$ cat src/rtl/ser_pkg.sv
// Shared definitions for the serializer: FSM state encoding and default word width.
package ser_pkg;

  typedef enum logic [1:0] {
    IDLE   = 2'd0,
    SHIFT  = 2'd1,
    PARITY = 2'd2,
    GAP    = 2'd3
  } ser_state_t;

  localparam int SER_DATA_WIDTH_DEFAULT = 8;

endpackage

$ cat src/rtl/serializer.sv
// Parallel-to-serial transmitter: accepts a word on load_in/ready_out and shifts it out MSB-first.
// Optional even-parity bit after the LSB when SERIALIZER_PARITY_EN is defined.
module serializer
  import ser_pkg::*;
#(
  parameter int DATA_WIDTH = SER_DATA_WIDTH_DEFAULT,
  parameter int GAP_CYCLES = 0
) (
  input  logic                  clock_100KHZ,
  input  logic                  reset,
  input  logic [DATA_WIDTH-1:0] data_in,
  input  logic                  load_in,
  output logic                  ready_out,
  output logic                  data_out,
  output logic                  write_out,
  output logic                  done_out
);

  localparam int BW = $clog2(DATA_WIDTH + 1);
  localparam int GW = (GAP_CYCLES > 0) ? $clog2(GAP_CYCLES + 1) : 1;
  localparam logic [BW-1:0] BIT_LAST = BW'(DATA_WIDTH);
  localparam logic [GW-1:0] GAP_LOAD = GW'((GAP_CYCLES > 0) ? GAP_CYCLES - 1 : 0);

  // Handshake: a word is taken on any rising edge where load_in && ready_out;
  // ready_out is high only in IDLE, so load_in is ignored for the rest of the frame.

  ser_state_t            r_state;
  logic [DATA_WIDTH-1:0] r_shreg;
  logic [BW-1:0]         r_bit_cnt;
  logic [GW-1:0]         r_gap_cnt;
  logic                  r_data_out;
  logic                  r_write_out;
  logic                  r_done_out;

  ser_state_t            w_state;
  logic [DATA_WIDTH-1:0] w_shreg;
  logic [BW-1:0]         w_bit_cnt;
  logic [GW-1:0]         w_gap_cnt;
  logic                  w_data_out;
  logic                  w_write_out;
  logic                  w_done_out;

`ifdef SERIALIZER_PARITY_EN
  logic                  r_parity;
  logic                  w_parity;
`endif

  // bit_cnt counts bits already placed on data_out; the MSB goes out on the accept edge.
  always_comb begin
    w_state     = r_state;
    w_shreg     = r_shreg;
    w_bit_cnt   = r_bit_cnt;
    w_gap_cnt   = r_gap_cnt;
    w_data_out  = 1'b0;
    w_write_out = 1'b0;
    w_done_out  = 1'b0;
`ifdef SERIALIZER_PARITY_EN
    w_parity    = r_parity;
`endif
    case (r_state)
      IDLE: begin
        if (load_in) begin
          w_data_out  = data_in[DATA_WIDTH-1];
          w_write_out = 1'b1;
          w_shreg     = data_in << 1;
          w_bit_cnt   = BW'(1);
          w_state     = SHIFT;
`ifdef SERIALIZER_PARITY_EN
          w_parity    = ^data_in;
`endif
        end
      end
      SHIFT: begin
        if (r_bit_cnt != BIT_LAST) begin
          w_data_out  = r_shreg[DATA_WIDTH-1];
          w_write_out = 1'b1;
          w_shreg     = r_shreg << 1;
          w_bit_cnt   = r_bit_cnt + BW'(1);
`ifndef SERIALIZER_PARITY_EN
          w_done_out  = (r_bit_cnt == BIT_LAST - BW'(1));
`endif
        end else begin
`ifdef SERIALIZER_PARITY_EN
          w_data_out  = r_parity;
          w_write_out = 1'b1;
          w_done_out  = 1'b1;
          w_state     = PARITY;
`else
          if (GAP_CYCLES > 0) begin
            w_gap_cnt = GAP_LOAD;
            w_state   = GAP;
          end else begin
            w_state   = IDLE;
          end
`endif
        end
      end
      PARITY: begin
        if (GAP_CYCLES > 0) begin
          w_gap_cnt = GAP_LOAD;
          w_state   = GAP;
        end else begin
          w_state   = IDLE;
        end
      end
      GAP: begin
        if (r_gap_cnt == '0) begin
          w_state   = IDLE;
        end else begin
          w_gap_cnt = r_gap_cnt - GW'(1);
        end
      end
      default: begin
        w_state = IDLE;
      end
    endcase
  end

  always_ff @(posedge clock_100KHZ or negedge reset) begin
    if (!reset) begin
      r_state     <= IDLE;
      r_shreg     <= '0;
      r_bit_cnt   <= '0;
      r_gap_cnt   <= '0;
      r_data_out  <= 1'b0;
      r_write_out <= 1'b0;
      r_done_out  <= 1'b0;
`ifdef SERIALIZER_PARITY_EN
      r_parity    <= 1'b0;
`endif
    end else begin
      r_state     <= w_state;
      r_shreg     <= w_shreg;
      r_bit_cnt   <= w_bit_cnt;
      r_gap_cnt   <= w_gap_cnt;
      r_data_out  <= w_data_out;
      r_write_out <= w_write_out;
      r_done_out  <= w_done_out;
`ifdef SERIALIZER_PARITY_EN
      r_parity    <= w_parity;
`endif
    end
  end

  assign ready_out = (r_state == IDLE);
  assign data_out  = r_data_out;
  assign write_out = r_write_out;
  assign done_out  = r_done_out;

endmodule

$ cat config.mk
export PLATFORM = asap7
export DESIGN_NAME = serializer
export DESIGN_NICKNAME = d
export VERILOG_FILES = /design/src/rtl/ser_pkg.sv /design/src/rtl/serializer.sv
export SDC_FILE = /design/constraint.sdc
export NUM_CORES = 1
export LEC_CHECK = 0
export BUFFER_PORTS_ARGS = -buffer_cell BUFx4_ASAP7_75t_R
export CORE_ASPECT_RATIO = 1.1
export CORE_MARGIN = 2.5
export CORE_UTILIZATION = 45
export CORNER = BC
export CTS_CLUSTER_SIZE = 14
export DETAILED_ROUTE_END_ITERATION = 7
export GPL_TIMING_DRIVEN = 0
export HOLD_SLACK_MARGIN = 10.0
export PLACE_DENSITY = 0.68
export SLEW_MARGIN = 5
export SYNTH_ARGS = -nofsm -noshare
export SYNTH_HDL_FRONTEND = slang
export SYNTH_SLANG_ARGS = --single-unit
$ cat constraint.sdc
# times in ps, capacitances in fF
create_clock -name clock_100KHZ -period 185 [get_ports clock_100KHZ]
set_input_delay 37 -clock clock_100KHZ [delete_from_list [all_inputs] [get_ports clock_100KHZ]]
set_output_delay 37 -clock clock_100KHZ [all_outputs]
set_load 2 [all_outputs]
==> results_dict.tcl, run 1 <==
set metrics [dict create \
    status "finished, final reports clean" \
    power_density_nw_per_um2 40520 \
    gr-total-overflow 0 \
    num_vias 792 \
    clockBufferDepth 2 \
    fin_cells 143 \
    clock_skew_ps 2.883 \
    ys_top_cells_by_area "DFFASRHQNx1, INVx1, AO21x1" \
    ir_drop_mv 12.01 \
    hold_class "in -> async" \
    synth_seq_cells 15 \
    tritoncts "built" \
    die-height_um 10.12 \
    syn_inst 74 \
    rsz0062_at_grt "no" \
    syn-cell-area_um2 10.72 \
    endpoint_kind "flop" \
    dp_hpwl_um 166.3 \
    cts_buffers 3 \
    clock-sinks 15 \
    start_util 0.4804 \
    place_inst 138 \
    synth_area_per_cell_um2 0.1448 \
    synthTopCellsByCount "INVx1, DFFASRHQNx1, AO21x1, OR3x1, OAI21x1" \
    post-route-period-util 0.9400 \
    synthMostInstantiatedCell "INVx1" \
    drt-total-wl_um 205 \
    fin_hold_ws_ps 15.64 \
    die_width_um 9.652 \
    slew_headroom 0.8647 \
    synth_top_area_cell "DFFASRHQNx1" \
    track_usage 0.02777 \
    viasPerCell 5.538 \
    setup-tns-final_ps 0 \
    synth_cell_types 22 \
    drive_above_1_share 0.2804 \
    crit_arrival_ps 194 \
    synth.top_cell.area_share 0.5306 \
    setup_viol 0 \
    worstMarginPinSlew_ps 43.29 \
    drtPass1Iterations 4 \
    leakage_nw 6.876 \
    critPathRequiredTime_ps 205 \
    drtIter0Drc 27 \
    cts_setup_buffers 0 \
    clkLatencyLatePin_ps 32 \
    maxCapViolCount 0 \
    num-nets-final 119 \
    diodes 0 \
    clock.fmax_mhz 5751 \
    critPathKind "reg -> reg" \
    grt_pass1_vias 739 \
    cts-root-buf "BUFx2" \
    core_um2 22.31 \
    port_buffers 14 \
    pin_count 15 \
    hold_viol 0 \
    ff2ff_setup_slack_ps 11 \
    critPathLaunchType "flop" \
    fin_crit_ps 173.9 \
    cp_max_fo 8 \
    post-route-drc-count 0 \
    syn_to_final_growth_pct 33.74 \
    h-tree-depth 1 \
    std_cell_rows 18 \
    wl_per_cell_um 1.434 \
    async_flop_share 1.000 \
    ys_warn_count 1 \
    postRouteAntennaNets 0 \
    routabilityCongestion 0.4709 \
    path_clk_slew_ps 21 \
    synth_seq_area_share 0.5306 \
    grt_max_degree 16 \
    grt_pass1_wl_um 339 \
    drv_slew 0 \
    synthFlopType "DFFASRHQNx1" \
    die_area_um2 97.65 \
]
-- cell type report --
type | count | area (µm²)
tie cells | 15 | 0.6561
inverters | 19 | 0.8748
flip-flops and latches | 15 | 5.686
plain buffers | 3 | 0.3062
multi-input cells | 36 | 3.805
fillers | 117 | 7.975
well taps | 36 | 1.050
repair buffers | 15 | 1.502
clock buffers | 4 | 0.4520
-- per-layer routing --
| metal | up-vias | wire [µm] | global-route usage |
|---|---|---|---|
| M4 | 11 | 25 | 0.01883 |
| M7 | - | 0 | 0 |
| M2 | 434 | 74 | 0.05626 |
| M6 | 0 | 0 | 0 |
| M3 | 51 | 91 | 0.04692 |
| M1 | 296 | - | - |
| M5 | 0 | 14 | 0.01614 |
-- cells in the final DEF, fill, tap and decap left out, drive strengths merged, types with 3 or more instances in the layout --
cell and n:
OAI21 4, INV 19, NAND2 3, AO222 3, OR3 5, AO21 8, BUF 22, AO32 3
TIEHI 15, DFFASRHQN 15
-- cell families (layout without fill, tap and decap cells) --
group / Yosys count / in the layout / synth area share
other: 1 / 15 / 0.004082
buffers and inverters: 22 / 41 / 0.1102
DFF: 15 / 15 / 0.5306
and+or+nand+nor: 17 / 17 / 0.1551
AOI/OAI and AO/OA: 19 / 19 / 0.2000
-- path summary, 6_finish.rpt --
check                               endpoint  depth (start not counted)         start
worst max-delay path              r_shreg[7]                          5  r_bit_cnt[0]
min in group clock_100KHZ           data_out                          2    data_in[7]
worst min-delay path              r_shreg[7]                          2         reset
worst min register to register    r_shreg[5]                          2    r_shreg[4]
max in group asynchronous       r_bit_cnt[0]                          2         reset
worst max register to register    r_shreg[7]                          5  r_bit_cnt[0]
-- state kept, by name, summed over array words and instances (netlist names) --
| name | cells |
|---|---|
| data_out | 1 |
| r_shreg | 7 |
| write_out | 1 |
| r_state | 1 |
| done_out | 1 |
| r_bit_cnt | 4 |
-- worst max-delay path, stage by stage (launching register included) --
cell and delay (ps):
DFFASRHQNx1 55, INVx3 12, OR4x1 29, BUFx6f 16, OAI21x1 22, AO222x2 27
-- power breakdown --
group	switching, mW	leakage (nW)	internal [mW]
registers	0.0325	1.66	0.180
clock network	0.0403	0.359	0.0582
logic	0.132	4.86	0.138
total	0.205	6.88	0.376
-- per-stage QoR --
step / instance area [µm²] / utilization / power, mW / setup slack (ps)
after global routing: 14.33 / 0.6425 / 0.6021 / 5.696
after CTS: 14.33 / 0.6425 / 0.5834 / 11.75
after global placement: 13.81 / 0.6190 / 0.4821 / 16.05
final: 14.33 / 0.6425 / 0.5807 / 11.11
after floorplan: 11.33 / - / 0.4314 / 24.02
after detailed placement: 13.81 / 0.6190 / 0.4860 / 14.36
-- timing repair --
| item | 4_1_cts | 5_1_grt |
|---|---|---|
| resized for setup | 0 | 0 |
| hold buffers | 1 | 0 |
| hold endpoints to repair | 15 | 0 |
No activity file was read; power rests on OpenSTA's default activity.
==> run 2: changes to the inputs <==
--- a/config.mk
+++ b/config.mk
@@ -6,15 +6,17 @@
 export NUM_CORES = 1
 export LEC_CHECK = 0
 export BUFFER_PORTS_ARGS = -buffer_cell BUFx4_ASAP7_75t_R
+export CELL_PAD_IN_SITES_DETAIL_PLACEMENT = 1
+export CELL_PAD_IN_SITES_GLOBAL_PLACEMENT = 1
 export CORE_ASPECT_RATIO = 1.1
 export CORE_MARGIN = 2.5
-export CORE_UTILIZATION = 45
+export CORE_UTILIZATION = 43
 export CORNER = BC
 export CTS_CLUSTER_SIZE = 14
 export DETAILED_ROUTE_END_ITERATION = 7
 export GPL_TIMING_DRIVEN = 0
 export HOLD_SLACK_MARGIN = 10.0
-export PLACE_DENSITY = 0.68
+export PLACE_DENSITY_LB_ADDON = 0.1
 export SLEW_MARGIN = 5
 export SYNTH_ARGS = -nofsm -noshare
 export SYNTH_HDL_FRONTEND = slang
==> run 2 against run 1 <==
  * Sequential power about the same
  * Core utilization down 2.2 points
  * Power down 5.3%
  * Final cell count unchanged
  * Worst setup slack got worse by 2.6 ps
  * Sequential share of layout area increased by 0.45 points
  * First-iteration DRC count fell by 85%
==> results_dict.tcl, run 2 (synthesis gave the netlist of run 1 again) <==
set metrics [dict create \
    drt-total-wl_um 219 \
    hold_viol 0 \
    ir_drop_mv 10.04 \
    die_width_um 9.759 \
    leakage_nw 6.691 \
    cpPeakStageDelay_ps 55 \
    rsz0062_at_grt "no" \
    postRouteAntennaNets 0 \
    clock-sinks 15 \
    clock.fmax_mhz 5667 \
    critPathRequiredTime_ps 203 \
    drive_above_1_share 0.2804 \
    worstPathCellList "INVx3, OR4x1, BUFx6f, OAI21x1, AO222x2" \
    wl_per_cell_um 1.531 \
    dp_hpwl_um 175.6 \
    crit_arrival_ps 195 \
    std_cell_rows 18 \
    post-route-period-util 0.9539 \
    track_usage 0.02803 \
    fin_ws_ps 8.538 \
    ff2ff_setup_slack_ps 9 \
    path_clk_slew_ps 19 \
    top_register "r_shreg" \
    endpoint_kind "flop" \
    num-nets-final 119 \
    stdcell_area_um2 14.17 \
    critPathLaunchType "flop" \
    gr-total-overflow 0 \
    final_common_cell "INVx1" \
    maxCapViolCount 0 \
    drv_slew 0 \
    clock_skew_ps 2.089 \
    die_area_um2 99.88 \
    cts_buffers 3 \
    largest_register_ffs 7 \
    drtPass1Iterations 4 \
    grt_pass1_vias 758 \
    pin_count 15 \
    worstMarginPinSlew_ps 41.86 \
    clockBufferDepth 2 \
    clkLatencyLatePin_ps 31 \
    pre_cts_ws_ps 13.14 \
    fin_crit_ps 176.5 \
    power_density_nw_per_um2 38800 \
    grt_max_degree 16 \
    critPathKind "reg -> reg" \
    routabilityCongestion 0.4773 \
    num_vias 774 \
    layout_common_cells "INVx1, DFFASRHQNx1, TIEHIx1, BUFx4, AO21x1" \
    status "finished, final reports clean" \
    drtIter0Drc 4 \
    post_cts_resized 0 \
    port_buffers 14 \
    die-height_um 10.24 \
    h-tree-depth 1 \
    slew_headroom 0.8692 \
    core_um2 22.83 \
    grt_pass1_wl_um 355 \
    setup_viol 0 \
    syn_to_final_growth_pct 32.25 \
    hold_class "in -> async" \
    cts-root-buf "BUFx2" \
    critPathSlowestCell "DFFASRHQNx1" \
    post-route-drc-count 0 \
    regArea_um2 5.686 \
    cp_max_fo 8 \
    diodes 0 \
    viasPerCell 5.413 \
    start_util 0.4693 \
    fill_cells 180 \
    placed_area_um2 13.81 \
    tritoncts "built" \
    power.total_uw 549.8 \
    fin_hold_ws_ps 16.65 \
    multi_input_area_um2 3.805 \
    setup-tns-final_ps 0 \
    top_regs "r_shreg (7), r_bit_cnt (4)" \
]
## run 2: changes by cell type in the layout (fill, tap and decap cells not counted)
cell / previous run / this run
BUFx12: 1 / 0
BUFx2: 5 / 6
## run 2: final timing paths
kind,to,startpoint,cells past startpoint
setup / recovery,r_shreg[7],r_bit_cnt[0],5
hold / removal,done_out,reset,2
setup reg to reg,r_shreg[7],r_bit_cnt[0],5
hold reg to reg,r_shreg[5],r_shreg[4],2
max in group asynchronous,r_shreg[1],reset,2
min in group clock_100KHZ,data_out,data_in[7],2
## run 2: metrics by stage
step | instances | utilization
6_report | 143 | 0.6207
2_1_floorplan | 88 | -
5_1_grt | 143 | 0.6207
3_3_place_gp | 138 | 0.6047
3_5_place_dp | 138 | 0.6047
4_1_cts | 143 | 0.6207
## run 2: layout make-up
type / count / share of cell area
inverters: 19 / 0.06173
well taps: 36 / 0.07407
tie cells: 15 / 0.04630
repair buffers: 15 / 0.1060
clock buffers: 4 / 0.02058
flip-flops and latches: 15 / 0.4012
multi-input cells: 36 / 0.2685
plain buffers: 3 / 0.02160
## run 2: critical path: cells and delay by family, from the launching register on
kind                   cells  cell delay (ps)
buffers and inverters      2               29
AND/OR/NAND/NOR            1               29
AO/OA/AOI/OAI              2               48
flip-flops                 1               55
## run 2: where the power goes
part | internal, mW | switching [mW]
logic | 0.138 | 0.132
registers | 0.180 | 0.0336
clock network | 0.0288 | 0.0377
total | 0.346 | 0.203
## run 2: metal layers
| metal | wire [µm] | vias up | share of wire | track usage |
|---|---|---|---|---|
| M7 | 0 | - | 0 | 0 |
| M6 | 0 | 0 | 0 | 0 |
| M5 | 11 | 0 | 0.050 | 0.01266 |
| M4 | 26 | 8 | 0.12 | 0.01504 |
| M3 | 96 | 44 | 0.44 | 0.04959 |
| M2 | 85 | 426 | 0.39 | 0.06008 |
| M1 | - | 296 | - | - |
## run 2: timing repair
action / CTS / global route
setup endpoints to repair: 0 / 0
endpoints found under the hold margin: 15 / 0
setup buffers: 0 / 0
hold buffers: 1 / 0
==> run 3: changes to the inputs <==
--- a/config.mk
+++ b/config.mk
@@ -5,7 +5,7 @@
 export SDC_FILE = /design/constraint.sdc
 export NUM_CORES = 1
 export LEC_CHECK = 0
-export BUFFER_PORTS_ARGS = -buffer_cell BUFx4_ASAP7_75t_R
+export BUFFER_PORTS_ARGS = -buffer_cell BUFx2_ASAP7_75t_R
 export CELL_PAD_IN_SITES_DETAIL_PLACEMENT = 1
 export CELL_PAD_IN_SITES_GLOBAL_PLACEMENT = 1
 export CORE_ASPECT_RATIO = 1.1
==> run 3 against run 2 <==
  * Wire length increased by 15%
  * Sequential power barely moved
  * Clock skew rose by 0.21 ps
  * Combinational power shrank 3%
  * Flip-flop and latch count did not move
  * Worst hold slack got worse by 1.6 ps
  * Via count up 2.3%
  * Clock power grew 50%
  * Final area fell by 1.7%
  * Die area unchanged
  * Core utilization down 1.1 points
  * Critical endpoint is now r_shreg[3]
  * Largest power group unchanged
  * Critical path depth stayed put
==> results_dict.tcl, run 3 (synthesis gave the netlist of run 1 again) <==
set metrics [dict create \
    cts_setup_buffers 0 \
    switchingPower_uw 211.4 \
    track_usage 0.03391 \
    viasPerCell 5.538 \
    clockBufferDepth 2 \
    syn_to_final_growth_pct 29.94 \
    layout_common_cells "BUFx2, INVx1, DFFASRHQNx1, TIEHIx1, AO21x1" \
    drt-total-wl_um 251 \
    grt_pass1_vias 828 \
    maxCapViolCount 0 \
    diodes 0 \
    setup_viol 0 \
    largest_register_ffs 7 \
    critPathRequiredTime_ps 205 \
    worstMarginPinSlew_ps 49.50 \
    r2r_cells 5 \
    drive_above_1_share 0.2804 \
    cpPeakStageDelay_ps 55 \
    combPwrFrac 0.456 \
    ff2ff_setup_slack_ps 7 \
    top_regs "r_shreg (7), r_bit_cnt (4)" \
    path_clk_slew_ps 21 \
    critPathSlowestCell "DFFASRHQNx1" \
    clkLatencyLatePin_ps 33 \
    num_vias 792 \
    cp-endpoint "r_shreg[3]" \
    port_buffers 14 \
    fin_util 0.6098 \
    die_area_um2 99.88 \
    clkPwrFrac 0.173 \
    final_common_cell "BUFx2" \
    wl_per_cell_um 1.755 \
    crit_cells 5 \
    cp_max_fo 8 \
    grt_max_degree 16 \
    postRouteAntennaNets 0 \
    power.internal_uw 365.0 \
    drtIter0Drc 12 \
    clock_skew_ps 2.302 \
    place_inst 138 \
    pin_count 15 \
    hold_class "in -> reg" \
    num-nets-final 119 \
    cts_buffers 3 \
    rsz0062_at_grt "no" \
    start_util 0.4693 \
    ir_drop_mv 12.22 \
    setup-tns-final_ps 0 \
    seqPwrFrac 0.371 \
    cp-startpoint "r_bit_cnt[0]" \
    hold_viol 0 \
    critPathLaunchType "flop" \
    power_density_nw_per_um2 41400 \
    die-height_um 10.24 \
    clock.fmax_mhz 5632 \
    slew_headroom 0.8453 \
    post-route-drc-count 0 \
    grt_pass1_wl_um 408 \
    die_width_um 9.759 \
    crit_arrival_ps 197 \
    routabilityCongestion 0.4724 \
    std_cell_rows 18 \
    cts-root-buf "BUFx2" \
    leakage_nw 6.375 \
    drv_slew 0 \
    h-tree-depth 1 \
    fin_cells 143 \
    gr-total-overflow 0 \
    top_register "r_shreg" \
    tritoncts "built" \
    critical_path.top_delay_family "flip-flops" \
    reg2reg_to "r_shreg[3]" \
    status "finished, final reports clean" \
    post-route-period-util 0.9598 \
    core_um2 22.83 \
    reg2reg_from "r_bit_cnt[0]" \
    fin_crit_ps 177.6 \
    critPathKind "reg -> reg" \
    clock-sinks 15 \
    crit_buf_inv 2 \
    worstPathCellList "INVx3, OR4x1, BUFx6f, OAI21x1, AO222x2" \
    dp_hpwl_um 200.3 \
    p_sw_frac 0.3667 \
    endpoint_kind "flop" \
    drtPass1Iterations 2 \
]
## run 3: changes by cell type in the layout (fill, tap and decap cells not counted)
| cell | delta |
|---|---|
| BUFx12 | +1 |
| BUFx4 | -14 |
| BUFx2 | +13 |
## run 3: cell type report
cell class / count / area (µm²)
plain buffers: 3 / 0.3062
clock buffers: 4 / 0.4520
repair buffers: 15 / 1.094
tie cells: 15 / 0.6561
well taps: 36 / 1.050
multi-input cells: 36 / 3.805
flip-flops and latches: 15 / 5.686
inverters: 19 / 0.8748
fillers: 187 / 8.908
## run 3: worst min-delay path by stage
stage / startpoint / endpoint / cells past startpoint
after floorplan: reset / data_out / 0
after global placement: reset / r_bit_cnt[3] / 1
after detailed placement: reset / r_bit_cnt[1] / 1
after CTS: data_in[7] / data_out / 2
after global routing: data_in[7] / data_out / 2
final: data_in[7] / data_out / 2
## run 3: worst register-to-register path: cells and delay by family (launching register included)
kind	cells	stage delay, ps
DFF	1	55
AOI/OAI and AO/OA	2	51
buffers and inverters	2	29
and+or+nand+nor	1	29
## run 3: timing repair
action                    CTS  global route
hold buffers                1             0
resized for setup           0             0
hold endpoints to repair   15             0
## run 3: power groups by stage
stage	clock network, mW	logic [mW]	registers (mW)
after floorplan	0	0.218	0.213
after global placement	0	0.257	0.215
after detailed placement	0	0.262	0.218
after CTS	0.101	0.264	0.215
after global routing	0.104	0.276	0.218
final	0.0996	0.263	0.214
## run 3: metal layers
metal,share of wire,vias to the layer above,GRT usage,routed length [µm]
M1,-,296,-,-
M2,0.35,440,0.05571,87
M3,0.47,48,0.06685,119
M4,0.11,8,0.02217,28
M5,0.060,0,0.02278,15
M6,0,0,0,0
M7,0,-,0,0
## run 3: through the flow
stage	setup slack [ps]	hold slack (ps)	power [mW]	instance area, µm²
global route	3.474	13.64	0.5979	13.92
global placement	15.06	42.40	0.4719	13.40
CTS	8.212	13.91	0.5796	13.92
finish	7.445	15.09	0.5764	13.92
floorplan	24.02	20.10	0.4314	11.33
detailed placement	12.37	42.40	0.4802	13.40
